===== config.mk =====
export PLATFORM = asap7
export DESIGN_NAME = trap_ctrl
export DESIGN_NICKNAME = d
export VERILOG_FILES = /design/src/rtl/trap_ctrl.sv
export SDC_FILE = /design/constraint.sdc
export NUM_CORES = 1
export LEC_CHECK = 0
export BUFFER_PORTS_ARGS = -buffer_cell BUFx4_ASAP7_75t_R
export CORE_MARGIN = 2.5
export CORE_UTILIZATION = 32
export CORNER = TC
export CTS_BUF_LIST = BUFx4_ASAP7_75t_R BUFx8_ASAP7_75t_R BUFx16f_ASAP7_75t_R
export CTS_CLUSTER_SIZE = 25
export DETAILED_ROUTE_END_ITERATION = 10
export GPL_TIMING_DRIVEN = 1
export PLACE_DENSITY = 0.69
export SKIP_LAST_GASP = 1
export SLEW_MARGIN = 10
export SYNTH_ARGS = -nofsm -noshare
export SYNTH_HDL_FRONTEND = slang
export SYNTH_SLANG_ARGS = --single-unit

===== constraint.sdc =====
# times in ps, capacitances in fF
create_clock -name clk -period 891 [get_ports clk]
set_input_delay 44.55 -clock clk [delete_from_list [all_inputs] [get_ports clk]]
set_output_delay 44.55 -clock clk [all_outputs]
set_load 3 [all_outputs]

===== src/rtl/trap_ctrl.sv =====
// trap_ctrl: machine-mode trap sequencer between idex and the CSR file.
// Arbitrates exceptions, maskable interrupts, mret and wfi. It performs the
// mstatus/mepc/mcause(/mtval) update sequence through a single CSR port,
// then redirects the PC to mtvec (direct or vectored) or back to mepc.
// Optional feature macro: TRAP_MTVAL_EN (adds the WTVL state and tval_q).
module trap_ctrl #(
    parameter int IRQ_N          = 3,
    parameter bit MTVEC_VEC_EN_P = 1'b1
) (
    input  logic             clk,
    input  logic             rst_n,
    input  logic [31:0]      csr_rdata_i,
    output logic [31:0]      csr_wdata_o,
    output logic             csr_we_o,
    output logic [11:0]      csr_addr_o,
    input  logic             ecall_i,
    input  logic             ebreak_i,
    input  logic             inst_err_i,
    input  logic [IRQ_N-1:0] irq_i,
    input  logic             mstatus_MIE3,
    input  logic             wfi_i,
    input  logic             mret_i,
    input  logic [31:0]      tval_i,
    input  logic [31:0]      pc_i,
    input  logic [31:0]      pc_n_i,
    output logic [31:0]      pc_n_o,
    output logic             trap_jump_o,
    output logic             trap_in_o
);

    localparam logic [11:0] ADDR_MSTATUS = 12'h300;
    localparam logic [11:0] ADDR_MTVEC   = 12'h305;
    localparam logic [11:0] ADDR_MEPC    = 12'h341;
    localparam logic [11:0] ADDR_MCAUSE  = 12'h342;
    localparam logic [11:0] ADDR_MTVAL   = 12'h343;

    typedef enum logic [3:0] {
        IDLE,
        SWFI,
        CMIE,
        WEPC,
        WCAU,
`ifdef TRAP_MTVAL_EN
        WTVL,
`endif
        JUMP,
        MRST,
        MRJP
    } state_t;

    state_t      state_q, state_d;
    logic [31:0] cause_q, cause_d;
    logic [31:0] epc_q, epc_d;
`ifdef TRAP_MTVAL_EN
    logic [31:0] tval_q, tval_d;
`else
    logic        unused_tval;
    assign unused_tval = ^tval_i;
`endif

    logic        exc_hit;
    logic [4:0]  exc_code;
    logic [31:0] exc_tval;
    logic        irq_hit;
    logic [4:0]  irq_code;
    logic        take_exc;
    logic        take_irq;
    logic [31:0] mtvec_base;

    // Exception priority: inst_err > ebreak > ecall (later assignment wins)
    always_comb begin
        exc_hit  = ecall_i | ebreak_i | inst_err_i;
        exc_code = 5'd0;
        exc_tval = 32'd0;
        if (ecall_i)    exc_code = 5'd11;
        if (ebreak_i) begin
            exc_code = 5'd3;
            exc_tval = pc_i;
        end
        if (inst_err_i) begin
            exc_code = 5'd2;
            exc_tval = tval_i;
        end
    end

    // Interrupt priority: highest local line first, then MEI > MSI > MTI
    always_comb begin
        irq_hit  = |irq_i;
        irq_code = 5'd0;
        if (irq_i[1]) irq_code = 5'd7;
        if (irq_i[0]) irq_code = 5'd3;
        if (irq_i[2]) irq_code = 5'd11;
        for (int k = 3; k < IRQ_N; k++) begin
            if (irq_i[k]) irq_code = 5'(13 + k);
        end
    end

    // Next-state and trap-context capture
    always_comb begin
        state_d  = state_q;
        cause_d  = cause_q;
        epc_d    = epc_q;
`ifdef TRAP_MTVAL_EN
        tval_d   = tval_q;
`endif
        take_exc = 1'b0;
        take_irq = 1'b0;
        case (state_q)
            IDLE: begin
                if (exc_hit)                      take_exc = 1'b1;
                else if (irq_hit && mstatus_MIE3) take_irq = 1'b1;
                else if (mret_i)                  state_d  = MRST;
                else if (wfi_i)                   state_d  = SWFI;
            end
            SWFI: begin
                if (exc_hit)             take_exc = 1'b1;
                else if (irq_hit) begin
                    if (mstatus_MIE3)    take_irq = 1'b1;
                    else                 state_d  = IDLE;
                end
            end
            CMIE: state_d = WEPC;
            WEPC: state_d = WCAU;
`ifdef TRAP_MTVAL_EN
            WCAU: state_d = WTVL;
            WTVL: state_d = JUMP;
`else
            WCAU: state_d = JUMP;
`endif
            JUMP: state_d = IDLE;
            MRST: state_d = MRJP;
            MRJP: state_d = IDLE;
            default: state_d = IDLE;
        endcase
        if (take_exc) begin
            cause_d = {1'b0, 26'd0, exc_code};
            epc_d   = pc_i;
`ifdef TRAP_MTVAL_EN
            tval_d  = exc_tval;
`endif
            state_d = CMIE;
        end
        if (take_irq) begin
            cause_d = {1'b1, 26'd0, irq_code};
            epc_d   = pc_n_i;
`ifdef TRAP_MTVAL_EN
            tval_d  = 32'd0;
`endif
            state_d = CMIE;
        end
    end

    // State and latched trap context
    always_ff @(posedge clk or negedge rst_n) begin
        if (!rst_n) begin
            state_q <= IDLE;
            cause_q <= 32'd0;
            epc_q   <= 32'd0;
`ifdef TRAP_MTVAL_EN
            tval_q  <= 32'd0;
`endif
        end else begin
            state_q <= state_d;
            cause_q <= cause_d;
            epc_q   <= epc_d;
`ifdef TRAP_MTVAL_EN
            tval_q  <= tval_d;
`endif
        end
    end

    assign mtvec_base = {csr_rdata_i[31:2], 2'b00};

    // CSR port and PC redirect, decoded from the current state
    always_comb begin
        csr_addr_o  = 12'h000;
        csr_we_o    = 1'b0;
        csr_wdata_o = 32'd0;
        pc_n_o      = pc_n_i;
        trap_jump_o = 1'b0;
        trap_in_o   = (state_q != IDLE) && (state_q != SWFI);
        case (state_q)
            CMIE: begin
                csr_addr_o     = ADDR_MSTATUS;
                csr_wdata_o    = csr_rdata_i;
                csr_wdata_o[7] = csr_rdata_i[3];
                csr_wdata_o[3] = 1'b0;
                csr_we_o       = 1'b1;
            end
            WEPC: begin
                csr_addr_o  = ADDR_MEPC;
                csr_wdata_o = epc_q;
                csr_we_o    = 1'b1;
            end
            WCAU: begin
                csr_addr_o  = ADDR_MCAUSE;
                csr_wdata_o = cause_q;
                csr_we_o    = 1'b1;
            end
`ifdef TRAP_MTVAL_EN
            WTVL: begin
                csr_addr_o  = ADDR_MTVAL;
                csr_wdata_o = tval_q;
                csr_we_o    = 1'b1;
            end
`endif
            JUMP: begin
                csr_addr_o  = ADDR_MTVEC;
                trap_jump_o = 1'b1;
                if (MTVEC_VEC_EN_P && cause_q[31] && (csr_rdata_i[1:0] == 2'b01))
                    pc_n_o = mtvec_base + (32'(cause_q[4:0]) << 2);
                else
                    pc_n_o = mtvec_base;
            end
            MRST: begin
                csr_addr_o     = ADDR_MSTATUS;
                csr_wdata_o    = csr_rdata_i;
                csr_wdata_o[3] = csr_rdata_i[7];
                csr_wdata_o[7] = 1'b1;
                csr_we_o       = 1'b1;
            end
            MRJP: begin
                csr_addr_o  = ADDR_MEPC;
                pc_n_o      = {csr_rdata_i[31:2], 2'b00};
                trap_jump_o = 1'b1;
            end
            default: ;
        endcase
    end

endmodule

Yosys cells after proc, flatten, opt, wreduce, memory -nomap -nowiden:

Index checks and enable logic that the tools add are counted.

* flip-flop bits (word level): 68
* input bits: 139
* word-level logic and storage cells: 68

* $add $sub $neg: 1
* eq/ne operators: 15
* muxes and demuxes: 34
* bitwise operators: 2
* reduce and logical (&&, ||, !) cells: 13

Operators by type and width (number)
* 32-bit two-way mux: 5
* 32-bit case mux with 4 select lines: 1
* 32-bit case mux with 2 select lines: 1
* 4-bit two-way mux: 12
* 10-bit case mux with 4 select lines: 1
* 32-bit by 7-bit adder with 32-bit output: 1
* 4-bit case mux with 6 select lines: 1
* 4-bit inequality test, second input constant: 5
* 4-bit by 3-bit equality test with 1-bit output, second input constant: 4
* 5-bit two-way mux: 2
* 1-bit two-way mux: 9
* 4-bit by 2-bit equality test with 1-bit output, second input constant: 2
* 2-bit OR reduction: 4
* 6-bit AND reduction: 1
* 5-bit inequality test, second input constant: 1
* 4-bit by 1-bit equality test with 1-bit output, second input constant: 1
* 4-bit zero test: 1
* 4-bit by 1-bit inequality test with 1-bit output, second input constant: 1
* 4-bit nonzero test: 1
* 4-bit OR reduction: 1
* 1-bit logical AND: 3
* 3-bit two-way mux: 1
* 3-bit OR reduction: 1
* 2-bit by 1-bit equality test with 1-bit output, second input constant: 1
* 3 further kinds: 4

Depth between registers and ports, before layout:

Gate-level depths: netlist (run 1).

* depth after elaboration: 7
* mapped depth: 10

Least setup slack after synthesis (run 1):

No wires, ideal clock.

* kind: register to output
* from: register cause_q[0]
* to: output port pc_n_o[30]
* arrival: 329.3 ps
* data required time: 846.4 ps
* path slack: 517.1 ps
* cell stages (with the launch flop): 11
* cell sequence: DFFASRHQNx1 -> INVx1 -> AND2x2 -> FAx1 -> INVx1 -> MAJx2 -> MAJx2 -> AND4x2 -> AND5x1 -> XOR2x1 -> AO21x2

* cells in the longest elaborated chain, start to end: 3

Ends and longest elaborated chain
* start, declared: line 52 `logic [31:0] cause_q, cause_d;`
* start signal, assigned: line 164 `cause_q <= cause_d;`
* 32-bit by 7-bit adder with 32-bit output: line 211 `pc_n_o = mtvec_base + (32'(cause_q[4:0]) << 2);`
* 32-bit two-way mux: line 210 `if (MTVEC_VEC_EN_P && cause_q[31] && (csr_rdata_i[1:0] == 2'b01))`
* 32-bit case mux with 2 select lines: line 182 `case (state_q)`
* end, declared: line 26 `output logic [31:0] pc_n_o,`

No other way between the ends.

Worst setup path in the final report (run 1):

* from: register state_q[2]
* to: output port pc_n_o[25]

* cells in the longest elaborated chain, start to end: 2

Ends and longest elaborated chain
* start, declared: line 51 `state_t state_q, state_d;`
* start signal, assigned: line 163 `state_q <= state_d;`
* 4-bit by 3-bit equality test with 1-bit output: line 182
* 32-bit case mux with 2 select lines *: line 182

Every way passes the cells marked *; elsewhere a longest branch is shown, timed or not.

==> metrics.txt, run 1 <==
most common cell after layout, fill and taps aside BUFx4; total gr overflow 0; PwrDens 6090 nW/um^2; Synth Cell Area 53.7 um^2; # rows 47; core area 164 um^2; Worst Hold Class input port to asynchronous set/reset pin; XOR/XNOR Fraction of Synth Area 8.01%; clk_skew 2.75 ps; Pre-antenna DRT Iters 4; Post-CTS Resized 0; Final Max Tran Viols 0; RD Place Congestion 0.562; antenna cells 0; sequential share of the synthesized area 28.2%; Reg clk slew, reported paths 25 ps; vias 5379; post-route cell area 75.1 um^2; die height 18.0 um; Period minus WS final 602 ps; largest net degree at the start of global routing 41; M4 WL 308 um; die area 322 um^2; FILL cells 865; root buf cell BUFx4; vias in the first global route 5024; Max-slew headroom 13.6%; final core occ 45.9%; simple-gate area share of the yosys netlist 20.7%; Die X 18.0 um; most frequent cells in the layout BUFx4, AO21x1, INVx1, DFFASRHQNx1, TIEHIx1; syn avg cell area 0.123 um^2; Worst EP required 846 ps; postcts setup bufs 0; Final Cycle Share 67.6%; clk buf depth 2; Post-DRT Antenna Nets 0; Leakage 59.0 nW; Crit. End Element primary output; CTS Buf Count 5; Seq. cell area 15.2 um^2; largest family of logic cells by synthesized area compound AO/OA/AOI/OAI gates; final WL 2.03 mm; hpwl dp 1.58 mm; Post-Place Setup Slack 323 ps; # DRC 0; CP Launch Type flop; fmax 1.66 GHz; Worst VDD drop 1.70 mV; IO Pins 218; Final setup violation count 0; post-route setup slack 289 ps; status finished clean; Final Hold Fails 0; Worst-Margin Slew 276 ps; setup TNS 0 ps; wire per inst 2.79 um; gr usage total 7.27%; drt via density 7.41; worst-skew pair later-pin latency 56 ps; first-pass GRT wire length 2.93 mm; kind of critical path flop to primary output; # clock sinks 40; CTS H-tree depth 2; cells after synthesis 436; Synth Warn # 1; RSZ-0062 raised after global routing false; Synth-to-Final Area Change 39.9%; CP Data Arrival Time 558 ps; Worst Reg-to-Reg Cells 8; fin nets 771; synth unique cells 38; CP Max Fanout 34; routed wl M3 890 um; adder-cell area share of the yosys netlist 0.869%; IO buf count 179; Initial Utilization 32.8%; Starting DRT DRC Count 106; CTS tree done; Multi-input gate area 33.2 um^2; wl on M2 649 um; dpl cell area 73.8 um^2; post-synthesis compound-gate area fraction 32.3%; maxcap violations 0; layout cell share with drive strength beyond 1 45.3%; #FFs+latches synth 40
report_power, final:
| group | leakage [nW] | internal, W | switching, W |
|---|---|---|---|
| clock | 1.07 | 0.0000178 | 0.0000176 |
| sequential | 6.87 | 0.0000882 | 0.00000966 |
| combinational | 51.0 | 0.000156 | 0.000168 |
cell usage after synthesis:
cell         instances  area share [%]
XOR2x2              12             3.6
INVx3                1            0.14
OA21x2              10             1.9
OAI21x1              5             1.1
TIEHIx1              1           0.081
AO221x1              1            0.27
AO21x2               4            0.76
AND3x4               1            0.38
AO221x2              2            0.60
BUFx2               38             5.2
AND4x1               9             1.7
XNOR2x2              5             1.5
TIELOx1              1           0.081
BUFx3                1            0.16
AO21x1              60             9.8
AOI21x1              1            0.22
NAND2x1              9             1.5
OA211x2              3            0.65
MAJx2                2            0.49
OR2x2                4            0.65
INVx1               46             3.7
OR4x1                2            0.38
AO22x1              39             9.5
AND4x2               7             1.5
OR3x1                4            0.65
NOR2x1               6            0.98
AO32x1              33             7.2
OR3x2                2            0.38
INVx2                2            0.22
AOI211x1             1            0.33
XOR2x1               9             2.9
AND3x1              24             3.9
BUFx6f               1            0.27
AND5x1               8             1.7
AND2x2              39             6.4
FAx1                 1            0.38
DFFASRHQNx1         40              28
NAND3x1              2            0.60
area by class of cell:
| cell class | instances | share of cell area (%) |
|---|---|---|
| clock buffer | 8 | 1.18 |
| inverter | 49 | 2.93 |
| multi-input combinational | 305 | 44.2 |
| sequential | 40 | 20.2 |
| tap | 94 | 3.65 |
| tie | 46 | 2.68 |
| timing repair buffer | 184 | 25.1 |
per-layer routing:
metal	vias to the layer above	share of wire (%)	global-route usage, %
M7	-	0	0
M6	0	0	0
M5	6	8.8	3.56
M4	122	15	4.53
M3	463	44	13.7
M2	2873	32	14.0
M1	1915	-	-
critical path: stages (launching register included):
cell         delay, ps
DFFASRHQNx1        100
OR2x2               88
INVx1              133
AND2x2              69
AND5x1              31
OR3x2               33
BUFx4               29
sequential cells by signal, summed over array words and instances (netlist names):
signal and count:
epc_q 32, cause_q 5, state_q 3
repair_timing:
item	CTS	global route
hold buffers	0	1
endpoints found under the hold margin	0	7
setup endpoints to repair	0	0
cell families (layout without fill, tap and decap cells):
group,Yosys count,count (layout)
AO/OA/AOI/OAI,159,159
XOR/XNOR,26,26
adder cells (fa/ha/maj),3,3
buffers and inverters,89,241
flip-flops,40,40
other,2,46
AND/OR/NAND/NOR,117,117
per-stage QoR:
| step | total power, W | cells | hold slack, ps |
|---|---|---|---|
| after CTS | 0.000457 | 723 | 2.32 |
| after floorplan | 0.000313 | 480 | 23.4 |
| final | 0.000457 | 726 | 6.22 |
| after detailed placement | 0.000421 | 715 | 56.9 |
| after global placement | 0.000418 | 715 | 57.0 |
| after global routing | 0.000476 | 726 | 7.84 |
path summary, 6_finish.rpt:
path	startpoint	endpoint	slack [ps]
worst max register to register	state_q[1]	cause_q[0]	419
worst max-delay path	state_q[2]	pc_n_o[25]	289
worst min register to register	cause_q[31]	cause_q[31]	58
worst min-delay path	rst_n	epc_q[27]	6
min in group clk	irq_i[0]	cause_q[2]	17
max in group asynchronous	rst_n	epc_q[1]	833
(Power assumes the default switching activity.)
==> inputs of run 2 (changes only) <==
Clock period 891 ps to 610 ps, I/O delays scaled along.
==> run 2 against run 1 <==
Effect of this change: the run now ends with hold timing unresolved; critical endpoint is now pc_n_o[27]; via count fell by 2.0%; final area unchanged; die area unchanged; core utilization did not move; setup slack lost 220 ps; routed wire length fell by 1.3%; total power is 45% higher; register-to-register slack got worse by 250 ps.
==> metrics.txt, run 2 (synthesis results as in run 1) <==
die area 322 um^2; Starting DRT DRC Count 120; CP Launch Type flop; Reg clk slew, reported paths 23 ps; Leakage 58.9 nW; vias in the first global route 4975; fin nets 773; violated checks hold timing; launch point of the worst reg-to-reg path state_q[2]; switch share 42.8%; # DRC 0; Period minus WS final 537 ps; CP Max Fanout 34; Initial Utilization 32.8%; wl on M2 638 um; layout cell share with drive strength beyond 1 45.4%; fmax 1.86 GHz; Synth-to-Final Area Change 39.9%; most frequent cells in the layout BUFx4, AO21x1, INVx1, DFFASRHQNx1, TIEHIx1; antenna cells 0; Final Max Tran Viols 0; die height 18.0 um; CTS Buf Count 5; vias 5269; Die X 18.0 um; Final Power 0.000663 W; fin cells 728; Int Pwr 0.000379 W; Worst EP required 580 ps; Crit. End Element primary output; part of the power in the clock network 7.7%; sequential share of power 21.7%; WHS -0.951 ps; Worst Hold Class input port to asynchronous set/reset pin; Worst VDD drop 2.20 mV; setup TNS 0 ps; crit-path max cell delay 100 ps; final WL 2.00 mm; Final Cycle Share 88.0%; clk_skew 3.20 ps; wire per inst 2.75 um; first-pass GRT wire length 2.90 mm; CTS tree done; clk buf depth 2; hpwl dp 1.58 mm; largest net degree at the start of global routing 41; Psw 0.000284 W; Comb power frac 70.6%; slowest CP cell DFFASRHQNx1; most common cell after layout, fill and taps aside BUFx4; # clock sinks 40; Max-slew headroom 30.7%; status finished with violations; routed wl M3 889 um; total gr overflow 0; Post-DRT Antenna Nets 0; cell family with most CP delay buffers and inverters; core area 164 um^2; CP Data Arrival Time 506 ps; placed insts 719; dpl cell area 74.1 um^2; root buf cell BUFx4; kind of critical path flop to primary output; IO Pins 218; Worst Setup SP state_q[2]; # rows 47; drt via density 7.24; Pre-antenna DRT Iters 4; PwrDens 8820 nW/um^2; Final setup violation count 0; maxcap violations 0; crit path buf inv count 3; post-route cell area 75.1 um^2; M4 WL 295 um; Post-CTS Resized 0; Final Hold Fails 3; crit-path cells OR2x2, INVx1, BUFx3, OAI21x1, OA21x2, OR3x2, BUFx4; RD Place Congestion 0.564; IO buf count 179; Largest Register epc_q; biggest regs epc_q: 32 flops, cause_q: 5 flops, state_q: 3 flops; gr usage total 7.22%; postcts setup bufs 0; CTS H-tree depth 2; Worst-Margin Slew 222 ps; max reg flops 32; RSZ-0062 raised after global routing false; worst-skew pair later-pin latency 57 ps
[run 2: per-layer routing]
metal	share of wire, %	track usage [%]	up-vias
M7	0	0	-
M6	0	0	0
M5	8.8	3.82	2
M4	15	4.49	118
M3	44	13.4	439
M2	32	13.9	2793
M1	-	-	1917
[run 2: cell type report]
class                           count  area (um^2)
Tie cell                           46         2.01
Inverter                           49         2.20
Timing Repair Buffer              186         18.9
Sequential cell                    40         15.2
Fill cell                         863         88.7
Multi-Input combinational cell    305         33.2
Tap cell                           94         2.74
Clock buffer                        8        0.889
[run 2: power groups by stage]
stage          combinational (W)  sequential, W  clock (W)
2_1_floorplan           0.000314       0.000143          0
3_3_place_gp            0.000467       0.000146          0
3_5_place_dp            0.000469       0.000146          0
4_1_cts                 0.000471       0.000144  0.0000520
5_1_grt                 0.000489       0.000145  0.0000544
6_report                0.000468       0.000144  0.0000509
[run 2: metrics by stage]
| step | util, % | hold slack, ps | worst slack [ps] |
|---|---|---|---|
| after floorplan | - | 9.34 | 250 |
| after global placement | 45.3 | 53.2 | 146 |
| after detailed placement | 45.3 | 52.6 | 140 |
| after CTS | 45.9 | 3.00 | 74.5 |
| after global routing | 45.9 | 0.951 | 46.2 |
| final | 45.9 | -0.951 | 73.1 |
[run 2: final timing paths]
| check | to | slack [ps] | cells after the start |
|---|---|---|---|
| worst max-delay path | pc_n_o[27] | 73 | 7 |
| worst min-delay path | epc_q[25] | -1 | 2 |
| worst max register to register | cause_q[0] | 172 | 8 |
| worst min register to register | cause_q[31] | 57 | 1 |
| max in group asynchronous | epc_q[10] | 574 | 2 |
| min in group clk | cause_q[2] | 4 | 3 |
[run 2: worst register-to-register path: stages, from the launching register on]
cell and delay (ps):
DFFASRHQNx1 100, NAND2x1 41, NOR2x1 22, AND3x1 26, BUFx3 43, NOR2x1 67
BUFx3 61, AO32x1 53, INVx1 9
[run 2: repair_timing]
action,CTS,global route
setup endpoints to repair,0,0
endpoints found under the hold margin,40,0
hold buffers,1,0
==> inputs of run 3 (changes only) <==
Clock period 610 ps to 540 ps, I/O delays scaled along.
==> run 3 against run 2 <==
Effect of this change: the run now ends clean; final area increased by 0.49%; non-clock buffer count increased by 5; routed wire length increased by 0.70%; largest cell class unchanged; largest power group unchanged.
==> metrics.txt, run 3 (synthesis results as in run 1) <==
setup slack, reg-to-reg 144 ps; Pre-antenna DRT Iters 4; most frequent cells in the layout BUFx4, AO21x1, INVx1, DFFASRHQNx1, TIEHIx1; Worst Hold Class input port to flop; fin nets 778; Starting DRT DRC Count 163; Final setup violation count 0; Final Hold Fails 0; clk_skew 3.45 ps; Worst EP required 513 ps; vias in the first global route 5057; fin cells 732; setup TNS 0 ps; CP Max Fanout 7; clk buf depth 2; switch share 42.7%; Synth-to-Final Area Change 40.6%; RSZ-0062 raised after global routing false; # clock sinks 40; die area 322 um^2; fmax 2.15 GHz; final core occ 46.1%; Largest Register epc_q; CTS tree done; Comb power frac 70.5%; die height 18.0 um; RD Place Congestion 0.570; maxcap violations 0; Worst VDD drop 2.75 mV; sequential share of power 21.9%; Crit. End Element primary output; RR Endpoint cause_q[3]; wire per inst 2.75 um; IO buf count 179; status finished clean; first-pass GRT wire length 2.94 mm; Worst Reg-to-Reg Cells 7; IO Pins 218; CTS H-tree depth 2; kind of critical path flop to primary output; antenna cells 0; Final Max Tran Viols 0; biggest regs epc_q: 32 flops, cause_q: 5 flops, state_q: 3 flops; CTS Buf Count 5; WHS 2.76 ps; # rows 47; postcts setup bufs 0; Die X 18.0 um; Initial Utilization 32.8%; worst-skew pair later-pin latency 56 ps; most common cell after layout, fill and taps aside BUFx4; Post-Place Setup Slack 141 ps; launch point of the worst reg-to-reg path state_q[2]; Final Cycle Share 86.0%; Post-CTS Resized 0; core area 164 um^2; Max-slew headroom 49.0%; post-route setup slack 75.4 ps; Worst-Margin Slew 163 ps; layout cell share with drive strength beyond 1 45.8%; CP Launch Type flop; Int Pwr 0.000430 W; hold_buf cts 4; Leakage 59.4 nW; part of the power in the clock network 7.6%; CP Data Arrival Time 438 ps; Setup crit end pc_n_o[30]; Worst Setup SP cause_q[0]; root buf cell BUFx4; Post-DRT Antenna Nets 0; Psw 0.000320 W; final WL 2.02 mm; Period minus WS final 465 ps; Reg clk slew, reported paths 23 ps; largest net degree at the start of global routing 41; # DRC 0; vias 5354; total gr overflow 0; PwrDens 9930 nW/um^2; max reg flops 32; placed insts 721; gr usage total 7.28%; hold path startpoint irq_i[2]; drt via density 7.31; hpwl dp 1.61 mm
[run 3: cell count changes in the layout (fill, tap and decap cells not counted)]
cell / before / now
BUFx8: 1 / 2
BUFx2: 1 / 4
BUFx4: 186 / 184
BUFx3: 6 / 8
[run 3: layer usage]
metal  vias up  part of all wire, %  GRT usage [%]  routed length, um
M7           -                    0              0                  0
M1        1929                    -              -                  -
M4         125                   15           4.58                309
M6           0                    0              0                  0
M2        2834                   32           14.0                635
M3         462                   44           13.5                885
M5           4                  9.1           3.77                183
[run 3: worst min path at each step]
stage	endpoint	slack (ps)	cells after the start
6_report	cause_q[2]	3	3
5_1_grt	cause_q[2]	0.3	3
4_1_cts	cause_q[2]	0.3	3
3_5_place_dp	epc_q[24]	48	1
3_3_place_gp	epc_q[26]	50	1
2_1_floorplan	cause_q[0]	6	0
[run 3: power groups by stage]
stage | combinational (W) | clock, W | sequential [W]
floorplan | 0.000355 | 0 | 0.000162
global placement | 0.000527 | 0 | 0.000167
detailed placement | 0.000531 | 0 | 0.000167
CTS | 0.000533 | 0.0000591 | 0.000164
global route | 0.000553 | 0.0000611 | 0.000167
finish | 0.000528 | 0.0000570 | 0.000164
[run 3: stage by stage]
stage,area [um^2],total power [W]
finish,75.5,0.000750
global route,75.5,0.000781
CTS,75.5,0.000756
detailed placement,74.3,0.000698
global placement,74.3,0.000694
floorplan,55.6,0.000517
[run 3: critical path, stage by stage (launching register included)]
cell	delay, ps
DFFASRHQNx1	62
INVx1	21
AND2x2	25
FAx1	23
INVx1	17
MAJx2	26
MAJx2	30
AND4x2	50
AND5x1	50
XOR2x1	24
AO21x2	22
BUFx4	27
[run 3: area by class of cell]
type                    instances  area, um^2
fillers                       857        88.3
flip-flops and latches         40        15.2
repair buffers                191        19.3
multi-input cells             305        33.2
well taps                      94        2.74
tie cells                      46        2.01
clock buffers                   7       0.860
inverters                      49        2.20
